### config.mk
export PLATFORM = asap7
export DESIGN_NAME = stage_if
export DESIGN_NICKNAME = d
export VERILOG_FILES = /design/src/rtl/stage_if.sv
export SDC_FILE = /design/constraint.sdc
export NUM_CORES = 1
export LEC_CHECK = 0
export BUFFER_PORTS_ARGS = -buffer_cell BUFx4_ASAP7_75t_R
export CAP_MARGIN = 20
export CORE_UTILIZATION = 40
export CORNER = TC
export CTS_CLUSTER_SIZE = 25
export DETAILED_ROUTE_END_ITERATION = 8
export GPL_TIMING_DRIVEN = 0
export SYNTH_ARGS = -nofsm -noshare
export SYNTH_HDL_FRONTEND = slang
export SYNTH_SLANG_ARGS = --single-unit
### constraint.sdc
# times in ps, capacitances in fF
create_clock -name Clk -period 822 [get_ports Clk]
set_clock_uncertainty 20 [all_clocks]
set_input_delay 41.1 -clock Clk [delete_from_list [all_inputs] [get_ports Clk]]
set_output_delay 41.1 -clock Clk [all_outputs]
set_load 0.5 [all_outputs]
### src/rtl/stage_if.sv
// stage_if -- Instruction Fetch stage with the IF/ID pipeline register.
//
// Owns the PC. Fetches one word per request from a variable-latency
// instruction memory. Presents the fetched instruction to Decode through
// the IF/ID register. Honours a load-use stall, a jump redirect from ID
// and a taken-branch redirect from EX.
//
// Ports:
//   Clk, Rst_n          clock (rising edge), asynchronous active-low reset
//   Stall               hold PC and IF/ID
//   Jump, Jtarg         jump redirect and its target
//   BrTaken, Btarg      taken-branch redirect and its target (wins over Jump)
//   IM_Req, IM_Addr     fetch request and word-aligned fetch address
//   IM_Ready, IM_Data   request completion and the fetched word
//   IFout_PC/PC4/Inst   IF/ID contents; all zero for a bubble
//   IFout_Valid         IF/ID holds a real instruction
//   Dbg_State           current FSM state (S_REQ=0, S_HOLD=1, S_DROP=2)
//
// Optional feature, enabled by defining STAGE_IF_PERF_EN:
//   Perf_Fetch   Ready transfers whose data enters IF/ID or the hold buffer
//   Perf_Bubble  cycles in which IF/ID is loaded with a bubble
//
// Handshake: a transfer completes in any cycle where IM_Req && IM_Ready.
// Once IM_Req is raised, IM_Req and IM_Addr stay stable until IM_Ready.
module stage_if #(
  parameter logic [31:0] RESET_PC = 32'h0000_0000
) (
  input  logic        Clk,
  input  logic        Rst_n,
  input  logic        Stall,
  input  logic        Jump,
  input  logic [31:0] Jtarg,
  input  logic        BrTaken,
  input  logic [31:0] Btarg,
  output logic        IM_Req,
  output logic [31:0] IM_Addr,
  input  logic        IM_Ready,
  input  logic [31:0] IM_Data,
  output logic [31:0] IFout_PC,
  output logic [31:0] IFout_PC4,
  output logic [31:0] IFout_Inst,
  output logic        IFout_Valid,
  output logic [1:0]  Dbg_State
`ifdef STAGE_IF_PERF_EN
  ,
  output logic [31:0] Perf_Fetch,
  output logic [31:0] Perf_Bubble
`endif
);

  typedef enum logic [1:0] {
    S_REQ  = 2'd0,
    S_HOLD = 2'd1,
    S_DROP = 2'd2
  } state_t;

  state_t      state_q, state_d;
  logic [31:0] pc_q, pc_d;
  logic [31:0] drop_addr_q, drop_addr_d;
  logic [31:0] hold_pc_q, hold_pc_d;
  logic [31:0] hold_inst_q, hold_inst_d;
  logic [31:0] if_pc_q, if_pc_d;
  logic [31:0] if_pc4_q, if_pc4_d;
  logic [31:0] if_inst_q, if_inst_d;
  logic        if_valid_q, if_valid_d;
  // Keeps IM_Req low between reset release and the first clock edge.
  logic        req_en_q;

  logic        redirect;
  logic [31:0] target;
  logic        xfer;
  logic [31:0] pc_plus4;
  logic        load_bubble;

  assign redirect = BrTaken || Jump;
  // Branch is the older instruction, so it wins; low bits are dropped.
  assign target   = (BrTaken ? Btarg : Jtarg) & 32'hFFFF_FFFC;
  assign xfer     = IM_Req && IM_Ready;
  assign pc_plus4 = pc_q + 32'd4;

  assign IM_Req      = req_en_q && (state_q != S_HOLD);
  // In S_DROP the in-flight request keeps its original address even though
  // PC already points at the redirect target.
  assign IM_Addr     = (state_q == S_DROP) ? drop_addr_q : pc_q;
  assign IFout_PC    = if_pc_q;
  assign IFout_PC4   = if_pc4_q;
  assign IFout_Inst  = if_inst_q;
  assign IFout_Valid = if_valid_q;
  assign Dbg_State   = state_q;

  always_comb begin
    state_d     = state_q;
    pc_d        = pc_q;
    drop_addr_d = drop_addr_q;
    hold_pc_d   = hold_pc_q;
    hold_inst_d = hold_inst_q;
    if_pc_d     = if_pc_q;
    if_pc4_d    = if_pc4_q;
    if_inst_d   = if_inst_q;
    if_valid_d  = if_valid_q;
    load_bubble = 1'b0;

    case (state_q)
      S_REQ: begin
        if (redirect) begin
          pc_d        = target;
          load_bubble = 1'b1;
          if (!xfer) begin
            // Request still outstanding: finish it before fetching the target.
            state_d     = S_DROP;
            drop_addr_d = pc_q;
          end
        end else if (xfer && !Stall) begin
          if_pc_d    = pc_q;
          if_pc4_d   = pc_plus4;
          if_inst_d  = IM_Data;
          if_valid_d = 1'b1;
          pc_d       = pc_plus4;
        end else if (xfer) begin
          // Data arrived while Decode is stalled: park it.
          hold_pc_d   = pc_q;
          hold_inst_d = IM_Data;
          state_d     = S_HOLD;
        end else if (!Stall) begin
          load_bubble = 1'b1;
        end
      end
      S_HOLD: begin
        if (redirect) begin
          pc_d        = target;
          load_bubble = 1'b1;
          state_d     = S_REQ;
        end else if (!Stall) begin
          if_pc_d    = hold_pc_q;
          if_pc4_d   = hold_pc_q + 32'd4;
          if_inst_d  = hold_inst_q;
          if_valid_d = 1'b1;
          pc_d       = pc_plus4;
          state_d    = S_REQ;
        end
      end
      S_DROP: begin
        if (redirect) begin
          pc_d        = target;
          load_bubble = 1'b1;
        end else if (!Stall) begin
          load_bubble = 1'b1;
        end
        if (xfer) begin
          state_d = S_REQ;
        end
      end
      default: begin
        state_d = S_REQ;
      end
    endcase

    if (load_bubble) begin
      if_pc_d    = 32'h0;
      if_pc4_d   = 32'h0;
      if_inst_d  = 32'h0;
      if_valid_d = 1'b0;
    end
  end

  always_ff @(posedge Clk or negedge Rst_n) begin
    if (!Rst_n) begin
      state_q     <= S_REQ;
      pc_q        <= RESET_PC & 32'hFFFF_FFFC;
      drop_addr_q <= 32'h0;
      hold_pc_q   <= 32'h0;
      hold_inst_q <= 32'h0;
      if_pc_q     <= 32'h0;
      if_pc4_q    <= 32'h0;
      if_inst_q   <= 32'h0;
      if_valid_q  <= 1'b0;
      req_en_q    <= 1'b0;
    end else begin
      state_q     <= state_d;
      pc_q        <= pc_d;
      drop_addr_q <= drop_addr_d;
      hold_pc_q   <= hold_pc_d;
      hold_inst_q <= hold_inst_d;
      if_pc_q     <= if_pc_d;
      if_pc4_q    <= if_pc4_d;
      if_inst_q   <= if_inst_d;
      if_valid_q  <= if_valid_d;
      req_en_q    <= 1'b1;
    end
  end

`ifdef STAGE_IF_PERF_EN
  // Only S_REQ transfers without a redirect deliver useful data.
  logic fetch_used;
  assign fetch_used = xfer && (state_q == S_REQ) && !redirect;

  always_ff @(posedge Clk or negedge Rst_n) begin
    if (!Rst_n) begin
      Perf_Fetch  <= 32'h0;
      Perf_Bubble <= 32'h0;
    end else begin
      if (fetch_used) begin
        Perf_Fetch <= Perf_Fetch + 32'd1;
      end
      if (load_bubble) begin
        Perf_Bubble <= Perf_Bubble + 32'd1;
      end
    end
  end
`endif

endmodule

==> results of run 1 <==
-- sequential cells by signal, indices dropped and copies added, names as in the netlist --
| name | flops |
|---|---|
| Dbg_State | 2 |
| req_en_q | 1 |
| IFout_Valid | 1 |
| hold_inst_q | 32 |
| IFout_PC4 | 30 |
| hold_pc_q | 30 |
| drop_addr_q | 30 |
| IFout_PC | 30 |
| pc_q | 30 |
| IFout_Inst | 32 |
-- worst max-delay path, cell delays in order, from the launching register on --
cell         delay, ps
DFFASRHQNx1         54
BUFx2               35
INVx1               23
BUFx2               40
AND2x2              32
BUFx2               34
BUFx2               49
NAND2x1             18
OA21x2              24
BUFx4               23
-- cells in the mapped netlist, types with 37 or more instances --
master / instances / area share (%)
BUFx2: 110 / 4.4
OA21x2: 67 / 3.8
AO21x1: 109 / 5.2
AO22x1: 44 / 3.2
AND2x2: 56 / 2.7
NOR2x1: 42 / 2.0
AO32x1: 41 / 2.6
INVx1: 131 / 3.1
DFFASRHQNx1: 218 / 45
OAI21x1: 48 / 3.1
OR3x1: 37 / 1.8
AOI21x1: 44 / 2.8
NAND2x1: 162 / 7.8
-- cells by family (layout without fill, tap and decap cells) --
family                    Yosys count  count (layout)
AOI/OAI and AO/OA                 422             422
xor gates and xnor gates           22              22
buffers and inverters             250             584
DFF                               218             218
other                               2             225
and+or+nand+nor                   375             375
-- stage by stage --
| step | worst slack [ps] | power, uW |
|---|---|---|
| detailed placement | 407 | 617 |
| global placement | 408 | 613 |
| CTS | 336 | 873 |
| global route | 323 | 899 |
| floorplan | 427 | 535 |
| finish | 337 | 873 |
-- worst paths after layout --
| path | depth (start not counted) | end | slack (ps) | start |
|---|---|---|---|---|
| worst max-delay path | 9 | IM_Addr[25] | 337 | Dbg_State[1]$_DFFE_PN0P_ |
| worst min-delay path | 4 | hold_inst_q[26]$_DFFE_PN0P_ | 2 | IM_Data[26] |
| worst max register to register | 7 | IFout_PC4[30]$_DFFE_PN0P_ | 397 | hold_pc_q[2]$_DFFE_PN0P_ |
| worst min register to register | 1 | IFout_PC[2]$_DFFE_PN0P_ | 36 | IFout_PC[2]$_DFFE_PN0P_ |
| max in group asynchronous | 7 | drop_addr_q[26]$_DFFE_PN0P_ | 647 | Rst_n |
| min in group asynchronous | 6 | IFout_PC[19]$_DFFE_PN0P_ | 17 | Rst_n |
-- power groups by stage --
stage	registers [uW]	logic [uW]	clock network, uW
CTS	336	284	253
finish	336	286	252
detailed placement	341	275	0
floorplan	336	200	0
global placement	341	272	0
global route	338	297	263
-- cell type report --
cell class,instances,share of cell area (%)
tie cells,225,4.24
flip-flops and latches,218,35.6
clock inverters,3,0.226
repair buffers,310,13.0
well taps,156,1.96
inverters,131,2.47
clock buffers,21,2.26
plain buffers,119,3.88
multi-input cells,819,36.4
-- placed cells by master (no fill, tap or decap), types with 48 or more instances in the layout --
cell	n
OAI21x1	48
NAND2x1	162
INVx1	131
BUFx2	196
DFFASRHQNx1	218
AND2x2	56
OA21x2	67
AO21x1	109
BUFx4	222
TIEHIx1	219
-- layer usage --
metal	vias up	wire length, microns	share of wire [%]	global-route usage, %
M7	-	0	0	0
M6	0	0	0	0
M5	0	120	2.2	1.70
M4	127	584	11	2.68
M3	1085	2690	49	24.3
M2	8540	2110	38	29.7
M1	5276	-	-	-
-- timing repair --
item	CTS	global route
hold endpoints to repair	129	2
setup buffers	0	0
hold buffers	82	2
==> impl_metrics.ini, run 1 <==
[cts]
cts_tree = done
cts_buffer_depth = 3
clock-sinks = 218
cts_made_buffers = 15
path_clk_slew_ps = 18
cts-root-buf = BUFx8
cts_max_level = 1
post_cts_resized = 0
insertion_delay_ps = 84

[place]
port_buffers = 223
post_dp_cell_area_sq_um = 220
gp_congestion = 0.595
placedCellCount = 1894
dp_hpwl_microns = 4170

[setup_path]
cp-end-kind = primary output
startpoint_type = flop
path_class = flop to primary output
cp.required_ps = 761
crit_arrival_ps = 424
critPathMaxFanout = 10

[timing]
slew_headroom_pct = 14.2
setup-violations-final = 0
hold_violations = 0
grt_setup_unrepaired = no
fin_tns_setup_ps = 0
worst_pin_slew_ps = 275
slew_viol_final = 0
hold_ws_ps = 2.42
finalCritPeriodShare_pct = 59.0
final.min_clock_period_ps = 485
clock.fmax_mhz = 2060

[outcome]
outcome = completed

[floorplan]
io_pins = 234
initial_utilization_pct = 40.6
dieWidth_microns = 23.3
core_sq_um = 448
die-area_sq_um = 544
rows = 78
die_y_microns = 23.3

[cells_and_area]
layoutNonFillerInstCount = 2002
drive_gt1_share_pct = 35.0
finish.utilization_pct = 51.8
antennaDiodeCount = 0
seq_area_sq_um = 82.6
final_cell_area_sq_um = 232
fill_cells = 2431
multi_input_area_sq_um = 84.5
finalNetCount = 1941
syn_to_final_growth_pct = 27.7

[synthesis]
synth_comb_area_leader = compound AO/OA/AOI/OAI gates
avgSynthCellArea_sq_um = 0.141
syn_inst = 1289
ys_seq_area_share_pct = 45.4
synthArstFlopShare_pct = 100
syn-cell-area_sq_um = 182
synthAdderAreaFrac_pct = 0
synth_cell_types = 36
yosys.area_share.simple_pct = 18.6
synth_xor_xnor_area_share_pct = 1.94
synth_flop_cell = DFFASRHQNx1
yosys_warnings = 1
synth-compound-area-share_pct = 25.9
ys_seq_elements = 218

[routing]
antenna_left = 0
drt_first_iter_violations = 257
vias = 15028
viasPerCell = 7.51
wl_per_cell_microns = 2.75
wl_microns = 5500
dr.pass1.iters = 4
remaining_drc_errors = 0

[power]
p_leak_uw = 0.177
switchingPower_uw = 297
power_density_mw_per_mm2 = 3760
combPwrFrac_pct = 32.7
power.internal_uw = 576
ir_drop_v = 0.00209
seqPwrFrac_pct = 38.5
p_sw_share_pct = 34.0
p_clk_share_pct = 28.8

[worst_hold_path]
hp-class = primary input to flop

[flow_run]
maxCapViolations = 0

[global_routing]
grt_pass1_wl_microns = 8010
grt_max_degree = 65
grt_pass1_vias = 13134
overflow = 0
grt_usage_pct = 12.0
Note: power is estimated with default switching activity, not from simulation.
==> run 2: changes to the inputs <==
clock period = 430 ps   (was 822 ps; I/O delays follow)
==> impl_metrics.ini, run 2 (synthesized netlist as in run 1, its figures left out) <==
[outcome]
outcome = completed

[cells_and_area]
layout_commonest_cell = BUFx2
seq_area_sq_um = 82.6
finish.utilization_pct = 53.8
syn_to_final_growth_pct = 32.4
fill_cells = 2430
final_cell_mix = BUFx2 (290), BUFx4 (222), TIEHIx1 (219), DFFASRHQNx1 (218), NAND2x1 (161)
multi_input_area_sq_um = 84.5
antennaDiodeCount = 0
layoutNonFillerInstCount = 2112
drive_gt1_share_pct = 38.8
finalNetCount = 2051

[routing]
remaining_drc_errors = 0
wl_microns = 5540
antenna_left = 0
wl_per_cell_microns = 2.62
dr.pass1.iters = 4
vias = 15433
drt_first_iter_violations = 295
viasPerCell = 7.31

[timing]
clock.fmax_mhz = 2370
hold_violations = 0
slew_headroom_pct = 49.5
slew_viol_final = 0
final.min_clock_period_ps = 422
grt_setup_unrepaired = no
setup-violations-final = 0
finalCritPeriodShare_pct = 98.2
worst_pin_slew_ps = 162
fin_tns_setup_ps = 0

[cts]
cts-root-buf = BUFx8
path_clk_slew_ps = 20
cts_buffer_depth = 3
cts_max_level = 1
insertion_delay_ps = 85
clock-sinks = 218
cts_made_buffers = 15
cts_tree = done

[floorplan]
die-area_sq_um = 544
dieWidth_microns = 23.3
rows = 78
io_pins = 234
core_sq_um = 448
initial_utilization_pct = 40.6
die_y_microns = 23.3

[power]
power_density_mw_per_mm2 = 7110
power.internal_uw = 1130
p_sw_share_pct = 33.8
seqPwrFrac_pct = 37.4
combPwrFrac_pct = 34.5
switchingPower_uw = 578
ir_drop_v = 0.00396
p_leak_uw = 0.186
p_clk_share_pct = 28.1

[setup_path]
crit_arrival_ps = 474
max_stage_delay_ps = 61
path_buf_inv = 2
path_class = flop to flop
startpoint_type = flop
crit_family = simple AND/OR/NAND/NOR gates
cp-end-kind = flop
cp_cell_sequence = BUFx3 > OR4x1 > OR4x1 > OR3x1 > BUFx6f > OR5x1 > OA211x2 > AO32x1
crit_top_cell = OR4x1
critPathMaxFanout = 10
slowest_stage = OR4x1
cp.required_ps = 482

[global_routing]
grt_pass1_wl_microns = 8170
overflow = 0
busiest_layer = M2
grt_use_m4_pct = 2.50
m2_usage_pct = 30.0
grt_usage_pct = 12.1
grtUsagem3_pct = 25.0
grt_max_degree = 65
grt_pass1_vias = 13653

[worst_hold_path]
hp-class = primary input to flop

[place]
placedCellCount = 1894
dp_hpwl_microns = 4170
port_buffers = 223
gp_congestion = 0.595

[flow_run]
maxCapViolations = 0
## run 2: cell type report
class                           instances  area share, %
Buffer                                119           3.86
Clock buffer                           21           2.18
Clock inverter                          3          0.218
Inverter                              131           2.38
Multi-Input combinational cell        819           35.1
Sequential cell                       218           34.3
Tap cell                              156           1.89
Tie cell                              225           4.09
Timing Repair Buffer                  420           16.0
## run 2: tightest hold or removal path: cells and delay by family
family / cells / cell delay [ps]
AND/OR/NAND/NOR: 1 / 9
AO/OA/AOI/OAI: 3 / 50
buffers and inverters: 2 / 40
## run 2: what timing repair did
item	4_1_cts	5_1_grt
gates cloned	1	0
hold endpoints to repair	210	1
setup buffers	0	6
hold buffers	186	1
setup endpoints to repair	19	15
## run 2: power by group through the flow
| stage | combinational (uW) | clock (uW) | sequential [uW] |
|---|---|---|---|
| floorplan | 382 | 0 | 642 |
| global placement | 520 | 0 | 652 |
| detailed placement | 526 | 0 | 653 |
| CTS | 579 | 485 | 642 |
| global route | 615 | 503 | 645 |
| finish | 590 | 482 | 641 |
## run 2: per-stage QoR
| stage | area, sq um | setup slack (ps) | hold slack [ps] | power, uW |
|---|---|---|---|---|
| final | 241 | 7.69 | 0.529 | 1710 |
| after global routing | 241 | 1.23 | 0.152 | 1760 |
| after CTS | 240 | 2.21 | 0.0149 | 1710 |
| after detailed placement | 220 | 15.3 | 13.6 | 1180 |
| after global placement | 219 | 16.3 | 35.7 | 1170 |
| after floorplan | 192 | 35.5 | -19.7 | 1020 |
## run 2: path summary, 6_finish.rpt
check / start / end / slack [ps] / depth (start not counted)
worst max-delay path: pc_q[16]$_DFFE_PN0P_ / IFout_PC4[31]$_DFFE_PN0P_ / 8 / 8
worst min-delay path: Jtarg[21] / pc_q[21]$_DFFE_PN0P_ / 0.5 / 6
worst max register to register: pc_q[16]$_DFFE_PN0P_ / IFout_PC4[31]$_DFFE_PN0P_ / 8 / 8
worst min register to register: IFout_PC[2]$_DFFE_PN0P_ / IFout_PC[2]$_DFFE_PN0P_ / 36 / 1
max in group asynchronous: Rst_n / drop_addr_q[26]$_DFFE_PN0P_ / 213 / 9
min in group asynchronous: Rst_n / IFout_PC[14]$_DFFE_PN0P_ / 16 / 7
## run 2: layer usage
metal | vias up | routed length (microns)
M7 | - | 0
M6 | 0 | 0
M5 | 0 | 111
M4 | 140 | 577
M3 | 1076 | 2740
M2 | 8721 | 2120
M1 | 5496 | -
==> run 3: changes to the inputs <==
CORE_UTILIZATION = 50   (was 40)
HOLD_SLACK_MARGIN = 5.0   (was default)
PLACE_DENSITY = 0.76   (was default)
==> impl_metrics.ini, run 3 (synthesized netlist as in run 1, its figures left out) <==
[cells_and_area]
syn_to_final_growth_pct = 37.0
final_cell_mix = BUFx2 (415), BUFx4 (225), TIEHIx1 (219), DFFASRHQNx1 (218), NAND2x1 (161)
drive_gt1_share_pct = 42.8
layoutNonFillerInstCount = 2233
multi_input_area_sq_um = 84.6
fill_cells = 1737
antennaDiodeCount = 0
layout_commonest_cell = BUFx2
seq_area_sq_um = 82.6
finalNetCount = 2182

[cts]
cts_made_buffers = 26
cts-root-buf = BUFx4
path_clk_slew_ps = 17
cts_tree = done
clock-sinks = 218
cts_max_level = 1
insertion_delay_ps = 101
cts_buffer_depth = 3

[timing]
setup-violations-final = 0
grt_setup_unrepaired = no
hold_violations = 0
clock.fmax_mhz = 2350
slew_headroom_pct = 52.4
slew_viol_final = 0
final.min_clock_period_ps = 425
fin_tns_setup_ps = 0
worst_pin_slew_ps = 152
hold_ws_ps = 8.84
finalCritPeriodShare_pct = 98.9
worst_slack_ps = 4.56

[power]
combPwrFrac_pct = 35.4
ir_drop_v = 0.00243
p_total_uw = 1720
p_sw_share_pct = 33.2
switchingPower_uw = 573
power.internal_uw = 1150
p_clk_share_pct = 27.3
seqPwrFrac_pct = 37.3
p_leak_uw = 0.194
power_density_mw_per_mm2 = 6910

[routing]
wl_m2_microns = 1730
remaining_drc_errors = 0
dr_wl_m4_microns = 800
vias = 16335
dr.pass1.iters = 4
drt_first_iter_violations = 444
wl_microns = 5460
viasPerCell = 7.32
antenna_left = 0
wl_per_cell_microns = 2.45
wl_m3_microns = 2740

[setup_path]
cp.required_ps = 499
max_stage_delay_ps = 86
crit_top_cell = OR5x1
crit_family = simple AND/OR/NAND/NOR gates
crit_arrival_ps = 495
cp-end-kind = flop
cp_cell_sequence = OR5x1 > OR4x1 > BUFx3 > OR3x1 > OR5x1 > OA211x2 > AO22x2
path_buf_inv = 1
slowest_stage = DFFASRHQNx1
critPathMaxFanout = 9
path_class = flop to flop
startpoint_type = flop

[floorplan]
rows = 70
core_sq_um = 359
dieWidth_microns = 21.1
io_pins = 234
initial_utilization_pct = 50.6
die-area_sq_um = 444
die_y_microns = 21.1

[place]
dp_slack_ps = 17.2
gp_congestion = 0.625
port_buffers = 223
dp_hpwl_microns = 3850
placedCellCount = 1878

[global_routing]
grt_usage_pct = 14.8
overflow = 0
grt_max_degree = 73
grt_pass1_wl_microns = 8240
grt_pass1_vias = 14959

[outcome]
outcome = completed

[flow_run]
maxCapViolations = 0

[worst_hold_path]
hp-class = primary input to flop
-- run 3: layer usage --
metal	GRT usage, %	up-vias	share of wire, %
M7	0.154	-	0.11
M3	31.0	1501	50
M6	0.0431	2	0.018
M2	33.9	8867	32
M5	3.01	4	3.4
M4	3.90	197	15
M1	-	5764	-
-- run 3: through the flow --
stage,util [%],cell area (sq um)
finish,69.4,249
global route,69.4,249
CTS,69.2,249
detailed placement,61.2,220
global placement,60.8,219
floorplan,-,192
-- run 3: power groups by stage --
| stage | sequential [uW] | clock [uW] | combinational (uW) |
|---|---|---|---|
| after floorplan | 642 | 0 | 382 |
| after global placement | 652 | 0 | 512 |
| after detailed placement | 653 | 0 | 521 |
| after CTS | 642 | 470 | 597 |
| after global routing | 647 | 490 | 633 |
| final | 643 | 470 | 611 |
-- run 3: path summary, 6_finish.rpt --
check,startpoint,endpoint,slack [ps],depth (start not counted)
setup / recovery,hold_pc_q[2]$_DFFE_PN0P_,IFout_PC4[30]$_DFFE_PN0P_,5,7
min in group asynchronous,Rst_n,drop_addr_q[20]$_DFFE_PN0P_,20,8
hold reg to reg,drop_addr_q[28]$_DFFE_PN0P_,drop_addr_q[28]$_DFFE_PN0P_,37,1
max in group asynchronous,Rst_n,hold_inst_q[3]$_DFFE_PN0P_,251,9
hold / removal,Btarg[24],pc_q[24]$_DFFE_PN0P_,9,7
setup reg to reg,hold_pc_q[2]$_DFFE_PN0P_,IFout_PC4[30]$_DFFE_PN0P_,5,7
-- run 3: layout make-up --
class / instances / area share, %
plain buffers: 118 / 3.68
clock buffers: 40 / 2.40
clock inverters: 1 / 0.0292
inverters: 131 / 2.30
multi-input cells: 819 / 33.9
flip-flops and latches: 218 / 33.1
well taps: 140 / 1.64
tie cells: 225 / 3.95
repair buffers: 541 / 18.9
-- run 3: timing repair --
action | in CTS | in global routing
pin swaps | 0 | 1
resized for setup | 13 | 5
hold buffers | 308 | 0
setup buffers | 0 | 6
gates cloned | 1 | 0
hold endpoints to repair | 323 | 0
setup endpoints to repair | 27 | 32
-- run 3: tightest hold or removal path, stage by stage --
cell and delay [ps]:
BUFx2 15, BUFx4 24, BUFx2 19, AOI211x1 15, BUFx2 20, AOI22x1 9, BUFx2 18
